File: src/rtl/bin_to_bcd_seq.sv
// Sequential double-dabble binary-to-BCD converter with start/busy/done handshake.
// Optional leading-zero blanking is compiled in with `define BCD_LEADING_ZERO_BLANK_EN.
module bin_to_bcd_seq #(
  parameter int WIDTH  = 16,
  parameter int DIGITS = 5
) (
  input  logic                  clk,
  input  logic                  rst,
  input  logic                  start,
  input  logic [WIDTH-1:0]      to_display,
  input  logic                  enable,
  output logic                  busy,
  output logic                  done,
  output logic [4*DIGITS-1:0]   bcd,
  output logic [DIGITS-1:0]     blank
);

  localparam int CW = $clog2(WIDTH + 1);
  localparam int SW = 4 * DIGITS;

  typedef enum logic [1:0] {
    IDLE,
    SHIFT,
    DONE
  } state_t;

  state_t          state_q, state_d;
  logic [CW-1:0]   cnt_q, cnt_d;
  logic [WIDTH-1:0] bin_q, bin_d;
  logic [SW-1:0]   scratch_q, scratch_d;
  logic [SW-1:0]   result_q, result_d;
  logic            busy_q, busy_d;
  logic            done_q, done_d;

  logic [SW-1:0]    adj;
  logic [SW-1:0]    scratch_sh;
  logic [WIDTH-1:0] bin_sh;
  logic             unused_msb;

`ifdef BCD_LEADING_ZERO_BLANK_EN
  localparam logic [DIGITS-1:0] BLANK_RST = {{(DIGITS-1){1'b1}}, 1'b0};
  logic [DIGITS-1:0] blank_q, blank_d;
  logic [DIGITS-1:0] blank_calc;
  logic              zero_run;
`endif

  // Next-state logic: one add-3/shift step per SHIFT cycle; result and mask latch on the final step.
  always_comb begin
    state_d   = state_q;
    cnt_d     = cnt_q;
    bin_d     = bin_q;
    scratch_d = scratch_q;
    result_d  = result_q;
    busy_d    = busy_q;
    done_d    = 1'b0;

    adj = '0;
    for (int k = 0; k < DIGITS; k++) begin
      adj[4*k +: 4] = (scratch_q[4*k +: 4] >= 4'd5) ? scratch_q[4*k +: 4] + 4'd3
                                                     : scratch_q[4*k +: 4];
    end
    // The top digit never exceeds 7 after adjustment, so the bit shifted out is always zero.
    {unused_msb, scratch_sh, bin_sh} = {adj, bin_q, 1'b0};

`ifdef BCD_LEADING_ZERO_BLANK_EN
    blank_d    = blank_q;
    blank_calc = '0;
    zero_run   = 1'b1;
    for (int k = DIGITS - 1; k > 0; k--) begin
      zero_run      = zero_run & (scratch_sh[4*k +: 4] == 4'd0);
      blank_calc[k] = zero_run;
    end
`endif

    case (state_q)
      IDLE, DONE: begin
        if (start) begin
          bin_d     = to_display;
          scratch_d = '0;
          cnt_d     = CW'(WIDTH);
          busy_d    = 1'b1;
          state_d   = SHIFT;
        end else begin
          busy_d  = 1'b0;
          state_d = IDLE;
        end
      end
      SHIFT: begin
        bin_d     = bin_sh;
        scratch_d = scratch_sh;
        cnt_d     = cnt_q - CW'(1);
        if (cnt_q == CW'(1)) begin
          result_d = scratch_sh;
`ifdef BCD_LEADING_ZERO_BLANK_EN
          blank_d  = blank_calc;
`endif
          done_d   = 1'b1;
          busy_d   = 1'b0;
          state_d  = DONE;
        end
      end
      default: begin
        busy_d  = 1'b0;
        state_d = IDLE;
      end
    endcase
  end

  always_ff @(posedge clk) begin
    if (rst) begin
      state_q   <= IDLE;
      cnt_q     <= '0;
      bin_q     <= '0;
      scratch_q <= '0;
      result_q  <= '0;
      busy_q    <= 1'b0;
      done_q    <= 1'b0;
`ifdef BCD_LEADING_ZERO_BLANK_EN
      blank_q   <= BLANK_RST;
`endif
    end else begin
      state_q   <= state_d;
      cnt_q     <= cnt_d;
      bin_q     <= bin_d;
      scratch_q <= scratch_d;
      result_q  <= result_d;
      busy_q    <= busy_d;
      done_q    <= done_d;
`ifdef BCD_LEADING_ZERO_BLANK_EN
      blank_q   <= blank_d;
`endif
    end
  end

  assign busy = busy_q;
  assign done = done_q;
  assign bcd  = enable ? result_q : '0;

`ifdef BCD_LEADING_ZERO_BLANK_EN
  assign blank = enable ? blank_q : '1;
`else
  assign blank = '0;
`endif

endmodule
File: config.mk
export PLATFORM = ihp-sg13g2
export DESIGN_NAME = bin_to_bcd_seq
export DESIGN_NICKNAME = d
export VERILOG_FILES = /design/src/rtl/bin_to_bcd_seq.sv
export SDC_FILE = /design/constraint.sdc
export NUM_CORES = 1
export LEC_CHECK = 0
export BUFFER_PORTS_ARGS = -buffer_cell sg13g2_buf_2
export CAP_MARGIN = 10
export CORE_MARGIN = 18
export CORE_UTILIZATION = 40
export DETAILED_ROUTE_END_ITERATION = 12
export PLACE_DENSITY = 0.63
export SLEW_MARGIN = 30
export SYNTH_ARGS = -nofsm -noshare
export SYNTH_HDL_FRONTEND = slang
export SYNTH_SLANG_ARGS = --single-unit
File: constraint.sdc
create_clock -name clk -period 2.85 [get_ports clk]
set_input_delay 0.1425 -clock clk [delete_from_list [all_inputs] [get_ports clk]]
set_output_delay 0.1425 -clock clk [all_outputs]
set_load 0.05 [all_outputs]
======== Word level (Yosys, flattened, before mapping) ========
Cells that the tools add are included.
storage, ports and cells
  flip-flop bits (word level) ............. 65
  input bits .............................. 20
  output and inout bits ................... 27
cells by class
  $add $sub $neg .......................... 6
  $lt $le $gt $ge ......................... 5
  equal/unequal tests ..................... 5
  mux-type cells .......................... 19
  bitwise gates (word level) .............. 1
  reductions and logical operators ........ 6
operators with widths
  cell                                                                   count
  20-bit two-way mux                                                     2
  20-bit one-hot mux with 2 select lines                                 1
  16-bit one-hot mux with 2 select lines                                 1
  4-bit by 3-bit >= comparator with 1-bit output, second input constant  5
  4-bit by 2-bit adder with 4-bit output, second input constant          4
  16-bit two-way mux                                                     1
  4-bit two-way mux                                                      4
  5-bit one-hot mux with 2 select lines                                  1
  5-bit by 1-bit equality test with 1-bit output, second input constant  1
  5-bit two-way mux                                                      1
  5-bit by 1-bit subtractor with 5-bit output, second input constant     1
  1-bit two-way mux                                                      4
  2-bit != test, second input constant                                   2
  2-bit one-hot mux with 2 select lines                                  1
  2-bit AND reduction                                                    2
  2-bit OR reduction                                                     2
  3-bit by 2-bit adder with 3-bit output, second input constant          1
  3-bit two-way mux                                                      1
  2-bit by 1-bit equality test with 1-bit output, second input constant  1
  2-bit equality test, second input constant                             1
  2-bit zero test                                                        1
  2-bit two-way mux                                                      1
  1-bit one-hot mux with 2 select lines                                  1
  2-bit nonzero test                                                     1
  1-bit NOT                                                              1

======== Logic depth before layout (Yosys ltp) ========
Gate-level depths: netlist of the first run.
  word-level depth ........................ 4
  gate-level depth with buffers ........... 6
  gate-level depth less buffers ........... 4

======== Least setup slack after synthesis of the first run ========
OpenSTA, ideal clock, no wires.
  kind .................................... register to register
  start point ............................. register busy (netlist name)
  end point ............................... register result_q[11]
  library setup time ...................... 127 ps
  arrival ................................. 1026 ps
  setup slack ............................. 1697 ps
  cell stages (with the launch flop) ...... 6
  buffers on the path ..................... 1
  path through ............................ dfrbpq_1 -> nand2b_2 -> nor4_2 -> buf_8 -> nor2_1 -> nor3_2
RTL lines
  element               RTL line  text
  to (signal assigned)  126       result_q <= result_d;
  to (decl)             31        logic [SW-1:0] result_q, result_d;

==> results.txt, run 1 <==
- Summing the areas of all compound-gate instances in the mapped netlist gives 10.0% of the synthesized area.
- Number of buffers added for setup after CTS: 0
- Top cell type's share of synthesized area: 52.5%
- After clock tree synthesis, the clock-pin slew on the worst setup and hold paths is 0.03 ns.
- Skew-Pair Late Insertion Delay: 0.34 ns
* Yosys warns: 1
- The finished cells cover 7220 sq um.
- Fmax: 610 MHz
- The final number of max-transition violations is 0.
* Initial antenna violation count: 0
- TritonCTS created 17 clock buffers.
- By area, the combinational part of the netlist is dominated by simple AND/OR/NAND/NOR gates.
* Total of endpoints with negative setup slack in the final report: 0
- Final critical-path required period: 1.64 ns
* Share of post-route cells with drive strength above 1: 14.8%
* Core Area: 14700 sq um
- Well tap count: 0
- Max-capacitance violation count: 0
- For this design the ratio of total power to cell area is 292 nW/um^2.
- Data required, critical path: 3.07 ns
- Most common library cells after synthesis: 79 x sg13g2_nor2_1, 64 x sg13g2_dfrbpq_1, 27 x sg13g2_a22oi_1
- After synthesis the netlist holds a flip-flop and latch count of 64.
- STA classifies the critical path startpoint as a register.
- Final estimated routing congestion in global placement: 0.481
* Initial DRC count: 106
* Measured slew at the worst slew-check pin: 0.395 ns
* Post-synthesis sequential area ratio: 52.5%
- After detailed routing, the average wire length per cell comes to 21.3 um.
- The via count of the first global-routing pass was 2779.
* Post-synthesis cell type with the largest combined area: sg13g2_dfrbpq_1
- Pins over their fanout limit: 1
* Standard cell area after detailed placement: 6790 sq um
* Final period util: 57.6%
- Wire length on Metal3: 4840 um
* DRC: 0
* Height of the die: 158 um
* Most common cell in the synthesized netlist: sg13g2_nor2_1
- TritonCTS built the clock tree.
* Pin count of the biggest net entering global routing: 17
- In the post-synthesis netlist, the biggest area contributors are sg13g2_dfrbpq_1 53%, sg13g2_nor2_1 9.6%, sg13g2_mux2_1 6.1%, sg13g2_a22oi_1 4.9%, sg13g2_and2_1 3.6%.
- The detail route stage leaves a number of antenna-violating nets equal to 0.
- Measured against its own limit, the worst slew margin works out to 84.2%.
- Summing internal, switching and leakage power gives 2.11 mW.
- Kind of capture point of the worst setup path: register
* Routed via count divided by cell count: 5.45
- Resize count post-CTS: 0
* Syn-to-layout area delta: 20.9%
- Cells fill 49.1% of the core in the end.
- Wire length the detailed router placed on Metal2: 5400 um
- The first TritonRoute pass finished after 4 iterations.
- For this run, the leading register cell type out of synthesis is sg13g2_dfrbpq_1.
- Simple-gate share of the synthesized area: 25.6%
* CTS Buffer Depth: 2
- The cell count after synthesis came out at 359.
- Detailed Place HPWL: 7990 um
* Total overflow reported by the global router: 0
- Final std cells w/o fill: 487
* Placed Instances: 468
* Metal4 Wirelength: 136 um
- The worst setup path is of the reg -> reg kind.
- Number of library cell types mapped by synthesis: 29
* Xor and xnor fraction of the mapped netlist area: 1.22%
- Total of fill cells in the finished design: 865
- Post-synthesis average cell area: 16.6 sq um
- Summed over all failing endpoints, the final setup total negative slack is 0 ns.
* Final-report hold violation count: 0
* Std-Cell Rows: 32
- The repair_antennas step left the layout with diodes totalling 0.
- Clock root buffer: sg13g2_buf_4
* CTS H-tree lvls: 4
- Number of placed I/O pins: 47
* Highest ir drop seen on vdd: 2.62 mV
- Input and output buffers added on the ports amount to 41.
- Crit path DAT: 1.86 ns
- Hold WC Path Type: in -> reg
* Overall via count from detail_route: 2656
- For this run, the total global-route usage over all layers was measured as 5.89%.
- Final WL: 10400 um
* Area of the die: 25000 sq um
- Violations in the final reports: fanout limit
- The clock arrives with 0.00469 ns of skew.
- Setup repair after global routing left no endpoint under its margin.
- For this configuration, the core starts out at a cell density of 40.6%.
- The analysis attributes to cell leakage a power of 499 nW.
- Multiplexer share of the synthesized area: 6.08%
- Width of the die: 158 um
- After synthesis the cells add up to 5970 sq um.
* # nets final: 509
- In this run the worst path has a maximum fanout of 7.
- The run finished, with violations left.
* Global-route wire length before repair: 16500 um
* Num Clock Sinks: 64
[routing by layer]
| layer | track usage (%) | part of all wire [%] |
|---|---|---|
| Metal2 | 14.0 | 52 |
| Metal3 | 9.95 | 47 |
| Metal4 | 0 | 1.3 |
| Metal5 | 0 | 0 |
[layout by cell type, fill, tap and decap left out]
cell type             netlist  layout
sg13g2_and2_1              24      24
sg13g2_tielo                1       5
sg13g2_tiehi                1      64
sg13g2_a22oi_1             27      27
sg13g2_nand2_1             17      17
sg13g2_nand2b_1             7       7
sg13g2_nand3b_1             1       1
sg13g2_nor3_1              17      17
sg13g2_dlygate4sd3_1        0       2
sg13g2_xor2_1               1       1
sg13g2_nand2b_2             1       1
sg13g2_nor2b_1              8       8
sg13g2_dfrbpq_1            64      64
sg13g2_buf_1               19      26
sg13g2_or2_1                6       6
sg13g2_a221oi_1             1       1
sg13g2_nand3_1              2       2
sg13g2_o21ai_1             17      17
sg13g2_nand2_2              3       3
sg13g2_nor4_2               1       1
sg13g2_mux2_1              20      20
sg13g2_xnor2_1              4       4
sg13g2_buf_8                2      16
sg13g2_inv_1                6       6
sg13g2_nor2_2               1       1
sg13g2_buf_4                0       1
sg13g2_buf_2                4      41
sg13g2_a21oi_1             15      15
sg13g2_or4_1                2       2
sg13g2_nor2_1              79      79
sg13g2_nor3_2               8       8
[final cells by class]
type	count	area, sq um	area share (%)
clock buffer	17	392	5.43
inverter	6	32.7	0.452
multi-input combinational	262	2560	35.5
sequential	64	3140	43.4
tie	69	501	6.94
timing repair buffer	69	593	8.22
[worst paths after layout]
kind / from / to / slack [ns] / cells after the start
max: busy / bin_q[0] / 1.21 / 7
min: to_display[14] / bin_q[14] / 0.09 / 4
max reg2reg: busy / bin_q[0] / 1.21 / 7
min reg2reg: result_q[0] / result_q[0] / 0.30 / 2
[worst max-delay path, cell delays in order, from the launching register on]
cell and delay (ns):
sg13g2_dfrbpq_1 0.21, sg13g2_nor2b_1 0.33, sg13g2_nor2_2 0.15, sg13g2_buf_1 0.14, sg13g2_buf_1 0.16, sg13g2_a22oi_1 0.11
sg13g2_nor2_1 0.05, sg13g2_dlygate4sd3_1 0.38
[cell families after synthesis]
family          count (synthesis)
simple gates                  177
xor+xnor                        5
buf+inv                        31
mux                            20
flops                          64
other cells                     2
compound gates                 60
[through the flow]
stage                     setup slack, ns  hold slack, ns
after floorplan                      1.70           0.271
after global routing                 1.09          0.0675
after detailed placement             1.35           0.295
after global placement               1.40           0.292
after CTS                            1.22          0.0754
final                                1.21          0.0925
[timing repair]
action	CTS	global route
hold buffers	2	0
hold endpoints to repair	3	0
setup endpoints to repair	0	0
[power breakdown]
part	switching, mW	internal, mW
clock	0.241	0.422
sequential	0.0158	1.27
combinational	0.0982	0.0615
total	0.355	1.75
[state kept, by name, summed over array words and instances (netlist names)]
register,cells
scratch_q,20
state_q,1
cnt_q,5
result_q,20
busy,1
bin_q,16
done,1
No activity file was read; power rests on OpenSTA's default activity.
==> inputs of run 2 (changes only) <==
- PLACE_DENSITY: 0.63 -> 0.65
- clock period: 2.85 -> 1.35 ns (I/O delays scaled with it)
==> results.txt, run 2 (synthesis gave the netlist of run 1 again) <==
- The total congestion overflow after global routing was 0 (unchanged).
* Width of the die: 158 um (unchanged)
- Core Area: 14700 sq um (unchanged)
* Crit path DAT: 1.39 ns (-0.47 ns)
- The first-pass GRT wire length came to 16800 um (+2.0%).
- STA classifies the critical path endpoint as a register.
* Data required, critical path: 1.55 ns (-1.52 ns)
- The tapcell count was 0 (unchanged).
* Final-report hold violation count: 0 (unchanged)
* Share of post-route cells with drive strength above 1: 14.7% (-0.12 points)
- Wire length on Metal3: 4670 um (-3.5%)
* Number of placed I/O pins: 47 (unchanged)
- Average wire per cell in the routed design: 21.1 um (-1.0%)
* Routed via count divided by cell count: 5.36 (-1.8%)
- The signal on the critical path passes through nor2b_1 > buf_1 > buf_1 > nor2_1 > nor3_1.
* Leakage: 494 nW (-1.1%)
* DRC: 0 (unchanged)
- The largest individual stage delay along the critical path comes from the cell sg13g2_nor2b_1.
- Delay contributed by the slowest stage of the critical path: 0.26 ns (-0.12 ns)
* Portion of total power attributed to combinational logic: 7.7% (about the same)
* Number of nets with antenna violations after detailed routing: 0 (unchanged)
- The share of power burned in the clock network is 31.6% (about the same).
* Hold-fix buffers at CTS: 2 (unchanged)
- The max-fanout violation count is 1 (unchanged).
- The peak supply drop was 7.03 mV (+170%).
* Global-route total usage across every layer: 6.02% (+0.13 points)
* Cell Int Power: 3.70 mW (+110%)
- Hold WC Path Type: in -> reg
- The pin count of the biggest net entering global routing is 17 (unchanged).
- Summed negative setup slack over all endpoints: 0 ns (unchanged)
- Max-capacitance violation count: 0 (unchanged)
- Number of buffers added for setup after CTS: 0 (unchanged)
- CTS Buffer Depth: 2 (unchanged)
* Violations in the final reports: fanout limit
- Final WL: 10400 um (-0.23%)
* Initial DRC count: 87 (-18%)
* Skew-Pair Late Insertion Delay: 0.34 ns (about the same)
* Area of the die: 25000 sq um (unchanged)
- Slew Viols, Final: 0 (unchanged)
- Final std cells w/o fill: 491 (+0.82%)
* Most common cell after layout, fill and taps aside: sg13g2_nor2_1
- In this design, the critical path's most frequently occurring cell is sg13g2_buf_1.
* Setup clock skew after layout: 0.0103 ns (+0.00561 ns)
- The number of iterations in the first detailed-routing pass came to 4 (unchanged).
- The highest attainable clock frequency came to 839 MHz (+38%).
- Resize count post-CTS: 0 (unchanged)
- Final period util: 88.3% (+31 points)
- The final count of negative-setup-slack endpoints is 0 (unchanged).
* Largest registers: result_q: 20 flops, scratch_q: 20 flops, bin_q: 16 flops
- The final setup slack of the worst path came to 0.158 ns (-1.05 ns).
* Measured slew at the worst slew-check pin: 0.294 ns (-0.101 ns)
* Proportion of power drawn by flip-flops and latches: 60.8% (about the same)
- Power density normalized to cell area: 613 nW/um^2 (+110%)
* Height of the die: 158 um (unchanged)
- Critical setup path kind: reg -> reg
- Setup repair after global routing left no endpoint under its margin.
* CTS tree: built
- The total number of clock tree sinks is 64 (unchanged).
- The detailed placement HPWL came to 7950 um (-0.47%).
- Worst relative slew slack: 88.3% (+4.0 points)
- The area growth from synthesis to layout is 21.7%.
* Overall via count from detail_route: 2630 (-0.98%)
- The depth of the CTS H-tree came to 4 (unchanged).
- Clk pin slew, worst setup/hold paths: 0.03 ns (about the same)
- Commonest cells after routing, fill and taps aside: 79 x sg13g2_nor2_1, 64 x sg13g2_dfrbpq_1, 64 x sg13g2_tiehi, 41 x sg13g2_buf_2, 28 x sg13g2_buf_1
- Initial antenna violation count: 0 (unchanged)
- The number of standard-cell rows in the floorplan is 32 (unchanged).
- Final critical-path required period: 1.19 ns (-0.449 ns)
* Maximum fanout along the worst path: 8 (+1)
- The wire length on Metal4 is 192 um (+41%).
* Sw power: 0.756 mW (+110%)
- Launching element type of the critical path: register
* Final estimated routing congestion in global placement: 0.482 (+0.29%)
* Clock buffers created by TritonCTS: 17 (unchanged)
- # nets final: 513 (+0.79%)
* Count of input and output buffers: 41 (unchanged)
- Initial standard-cell utilization of the core: 40.6% (unchanged)
- The net switching fraction of the power is 17.0% (+0.11 points).
* Outcome: finished, violations left
* Clock root buffer: sg13g2_buf_4
- The cell count after placement was 470 (+0.43%).
- The via count of the first global-routing pass came to 2797 (+0.65%).
- The setup slack at placement came to 0.180 ns (-1.17 ns).
* Wire length the detailed router placed on Metal2: 5490 um (+1.6%)
- Ant. Diodes: 0 (unchanged)
-- run 2: changes by cell type in the layout (fill, tap and decap cells not counted), sizes merged --
cell         delta
buf             +2
dlygate4sd3     +2
-- run 2: worst max-delay path: cells and delay by family (launching register included) --
| family | cells | cell delay, ns |
|---|---|---|
| buffers and inverters | 2 | 0.40 |
| DFF | 1 | 0.22 |
| and+or+nand+nor | 3 | 0.42 |
-- run 2: power groups by stage --
stage,Combinational [mW],Sequential [mW],Clock [mW]
after CTS,0.338,2.71,1.44
after detailed placement,0.333,2.73,0
final,0.342,2.71,1.41
after floorplan,0.251,2.73,0
after global placement,0.329,2.73,0
after global routing,0.385,2.71,1.52
-- run 2: worst paths after layout --
path | slack, ns | endpoint | start | depth (start not counted)
setup / recovery | 0.16 | bin_q[5] | busy | 5
hold / removal | 0.02 | bin_q[9] | to_display[9] | 4
setup reg to reg | 0.16 | bin_q[5] | busy | 5
hold reg to reg | 0.30 | result_q[17] | result_q[17] | 2
-- run 2: layer usage --
layer | global-route usage, % | up-vias | share of wire (%)
Metal2 | 14.5 | 1130 | 53
Metal5 | 0 | - | 0
Metal1 | - | 1455 | -
Metal3 | 9.93 | 45 | 45
Metal4 | 0.184 | 0 | 1.9
-- run 2: area by class of cell --
class,instances,area (sq um)
clock buffer,17,392
fill,887,7420
inverter,6,32.7
multi-input combinational,262,2560
sequential,64,3140
tie,69,501
timing repair buffer,73,640
-- run 2: metrics by stage --
stage | hold slack, ns | utilization (%) | power [mW] | area [sq um]
2_1_floorplan | 0.196 | - | 2.98 | 6450
3_3_place_gp | 0.268 | 46.3 | 3.06 | 6810
3_5_place_dp | 0.276 | 46.3 | 3.07 | 6810
4_1_cts | 0.00157 | 49.2 | 4.49 | 7230
5_1_grt | 0.00385 | 49.5 | 4.62 | 7260
6_report | 0.0208 | 49.5 | 4.45 | 7260
==> inputs of run 3 (changes only) <==
- HOLD_SLACK_MARGIN: unset -> 0.02
- PLACE_DENSITY: 0.65 -> 0.63
- clock period: 1.35 -> 1.4 ns (I/O delays scaled with it)
==> results.txt, run 3 (synthesis gave the netlist of run 1 again) <==
- Worst setup path startpoint: cnt_q[0]
- The total number of clock tree sinks came to 64 (unchanged).
- Relative to the synthesized area, the layout overhead comes to 23.5%.
- The depth of the CTS H-tree was 4 (unchanged).
- The startpoint identified for the worst register-to-register timing path is cnt_q[0].
- The all-layer global routing usage came to 6.04% (+0.016 points).
- The diode insertion count for antenna repair is 0 (unchanged).
* Standard cell area after detailed placement: 6800 sq um (-0.16%)
- Finished layout cell area: 7370 sq um (+1.4%)
* Final-report hold violation count: 0 (unchanged)
- Max-capacitance violation count: 0 (unchanged)
* CTS Buffer Depth: 2 (unchanged)
* DRC: 0 (unchanged)
- The clock network latency to the later pin of the worst-skew pair was 0.34 ns (about the same).
- Total Power Consumption: 4.31 mW (-3.3%)
* Share of post-route cells with drive strength above 1: 14.9% (+0.26 points)
- The number of iterations in the first detailed-routing pass was 4 (unchanged).
- Summed negative setup slack over all endpoints: 0 ns (unchanged)
- Critical setup path kind: reg -> reg
- Worst Reg2Reg Path Length in Cells: 5 (unchanged)
- The worst setup path is captured at a register.
- The worst clock skew was 0.00819 ns (-0.00211 ns).
- Endpoint of the most critical setup path: result_q[13]
- The data required time of the worst path came to 1.61 ns (+0.06 ns).
- The number of port buffers is 41 (unchanged).
- CTS tree: built
* RSZ-0062 raised after global routing: false
* Outcome: finished, violations left
- The final worst-path cycle share came to 88.4% (+0.14 points).
- The clock buffer count from CTS is 17 (unchanged).
- # nets final: 518 (+0.97%)
* Clock root buffer: sg13g2_buf_4
- Number of nets with antenna violations after detailed routing: 0 (unchanged)
* Power density normalized to cell area: 585 nW/um^2 (-4.6%)
- The biggest fanout along the worst timing path was 7 (-1).
- The count of boundary I/O pins is 47 (unchanged).
- Initial standard-cell utilization of the core: 40.6% (unchanged)
- Violations in the final reports: fanout limit
- The total congestion overflow after global routing came to 0 (unchanged).
- Initial antenna violation count: 0 (unchanged)
- Fmax: 808 MHz (-3.7%)
- The violation count after the first detailed-routing iteration was 135 (+55%).
- STA classifies the critical path startpoint as a register.
- Most common cell after layout, fill and taps aside: sg13g2_nor2_1
- Total of endpoints with negative setup slack in the final report: 0 (unchanged)
- End of the worst register-to-register path: result_q[13]
- Core Area: 14700 sq um (unchanged)
* Setup slack after placement: 0.145 ns (-0.0352 ns)
- Crit path DAT: 1.44 ns (+0.05 ns)
- Hold WC Path Type: in -> reg
* Pin count of the biggest net entering global routing: 17 (unchanged)
- Measured slew at the worst slew-check pin: 0.368 ns (+0.0741 ns)
- Std-Cell Rows: 32 (unchanged)
* Area of the die: 25000 sq um (unchanged)
- The final design utilization came to 50.2% (+0.70 points).
- Final critical-path required period: 1.24 ns (+0.0461 ns)
- The largest registers in the layout are result_q: 20 flops, scratch_q: 20 flops, bin_q: 16 flops.
* Final WL: 10400 um (+0.15%)
- The weighted congestion reported at the end of routability-driven placement came to 0.477 (-1.0%).
* Highest ir drop seen on vdd: 4.95 mV (-30%)
* Routed via count divided by cell count: 5.40 (+0.87%)
- Well tap count: 0 (unchanged)
- R2r setup slk: 0.16 ns (about the same)
- Detailed Place HPWL: 8010 um (+0.71%)
* Commonest cells after routing, fill and taps aside: 79 x sg13g2_nor2_1, 64 x sg13g2_dfrbpq_1, 64 x sg13g2_tiehi, 43 x sg13g2_buf_2, 27 x sg13g2_a22oi_1
- Pins over their fanout limit: 1 (unchanged)
- Overall via count from detail_route: 2680 (+1.9%)
* Slew Viols, Final: 0 (unchanged)
- Resize count post-CTS: 0 (unchanged)
* Number of buffers added for setup after CTS: 0 (unchanged)
- Via count of the first global-routing pass: 2766 (-1.1%)
- Clk pin slew, worst setup/hold paths: 0.03 ns (about the same)
- Final WS setup: 0.162 ns (+0.00392 ns)
* Average wire per cell in the routed design: 20.9 um (-0.86%)
- Worst relative slew slack: 85.3% (-3.0 points)
- The y dimension of the die came to 158 um (unchanged).
- Leakage: 492 nW (-0.41%)
* Width of the die: 158 um (unchanged)
- The first-pass GRT wire length is 17000 um (+0.86%).
## run 3: layout make-up
cell class | count | area (sq um)
Clock buffer | 17 | 392
Fill cell | 855 | 7320
Inverter | 6 | 32.7
Multi-Input combinational cell | 262 | 2560
Sequential cell | 64 | 3140
Tie cell | 69 | 501
Timing Repair Buffer | 78 | 744
## run 3: stage by stage
step | instances | hold WS (ns)
floorplan | 426 | 0.198
global placement | 468 | 0.274
detailed placement | 468 | 0.286
CTS | 493 | 0.0220
global route | 496 | 0.0219
finish | 496 | 0.0180
## run 3: worst min-delay path by stage
stage / from / endpoint / cells after the start
after detailed placement: to_display[0] / bin_q[0] / 3
after CTS: to_display[2] / bin_q[2] / 4
after global routing: to_display[15] / bin_q[15] / 4
final: start / cnt_q[4] / 3
after global placement: to_display[0] / bin_q[0] / 3
after floorplan: to_display[0] / bin_q[0] / 2
## run 3: critical path: stages (launching register included)
cell             delay (ns)
sg13g2_dfrbpq_1        0.23
sg13g2_nand2b_1        0.13
sg13g2_nor4_2          0.36
sg13g2_buf_1           0.23
sg13g2_nor2_1          0.08
sg13g2_nor3_2          0.08
## run 3: repair_timing
item	4_1_cts	5_1_grt
setup endpoints to repair	0	6
hold endpoints to repair	8	3
hold buffers	8	3
## run 3: layer usage
layer   wire [um]  track usage (%)  vias up  part of all wire, %
Metal3       4710             9.69       47                   45
Metal4        254            0.221        0                  2.4
Metal2       5400             14.8     1164                   52
Metal5          0                0        -                    0
Metal1          -                -     1469                    -
## run 3: where the power goes
part	internal (mW)	switching (mW)
Sequential	2.58	0.0326
Combinational	0.139	0.201
Clock	0.860	0.499
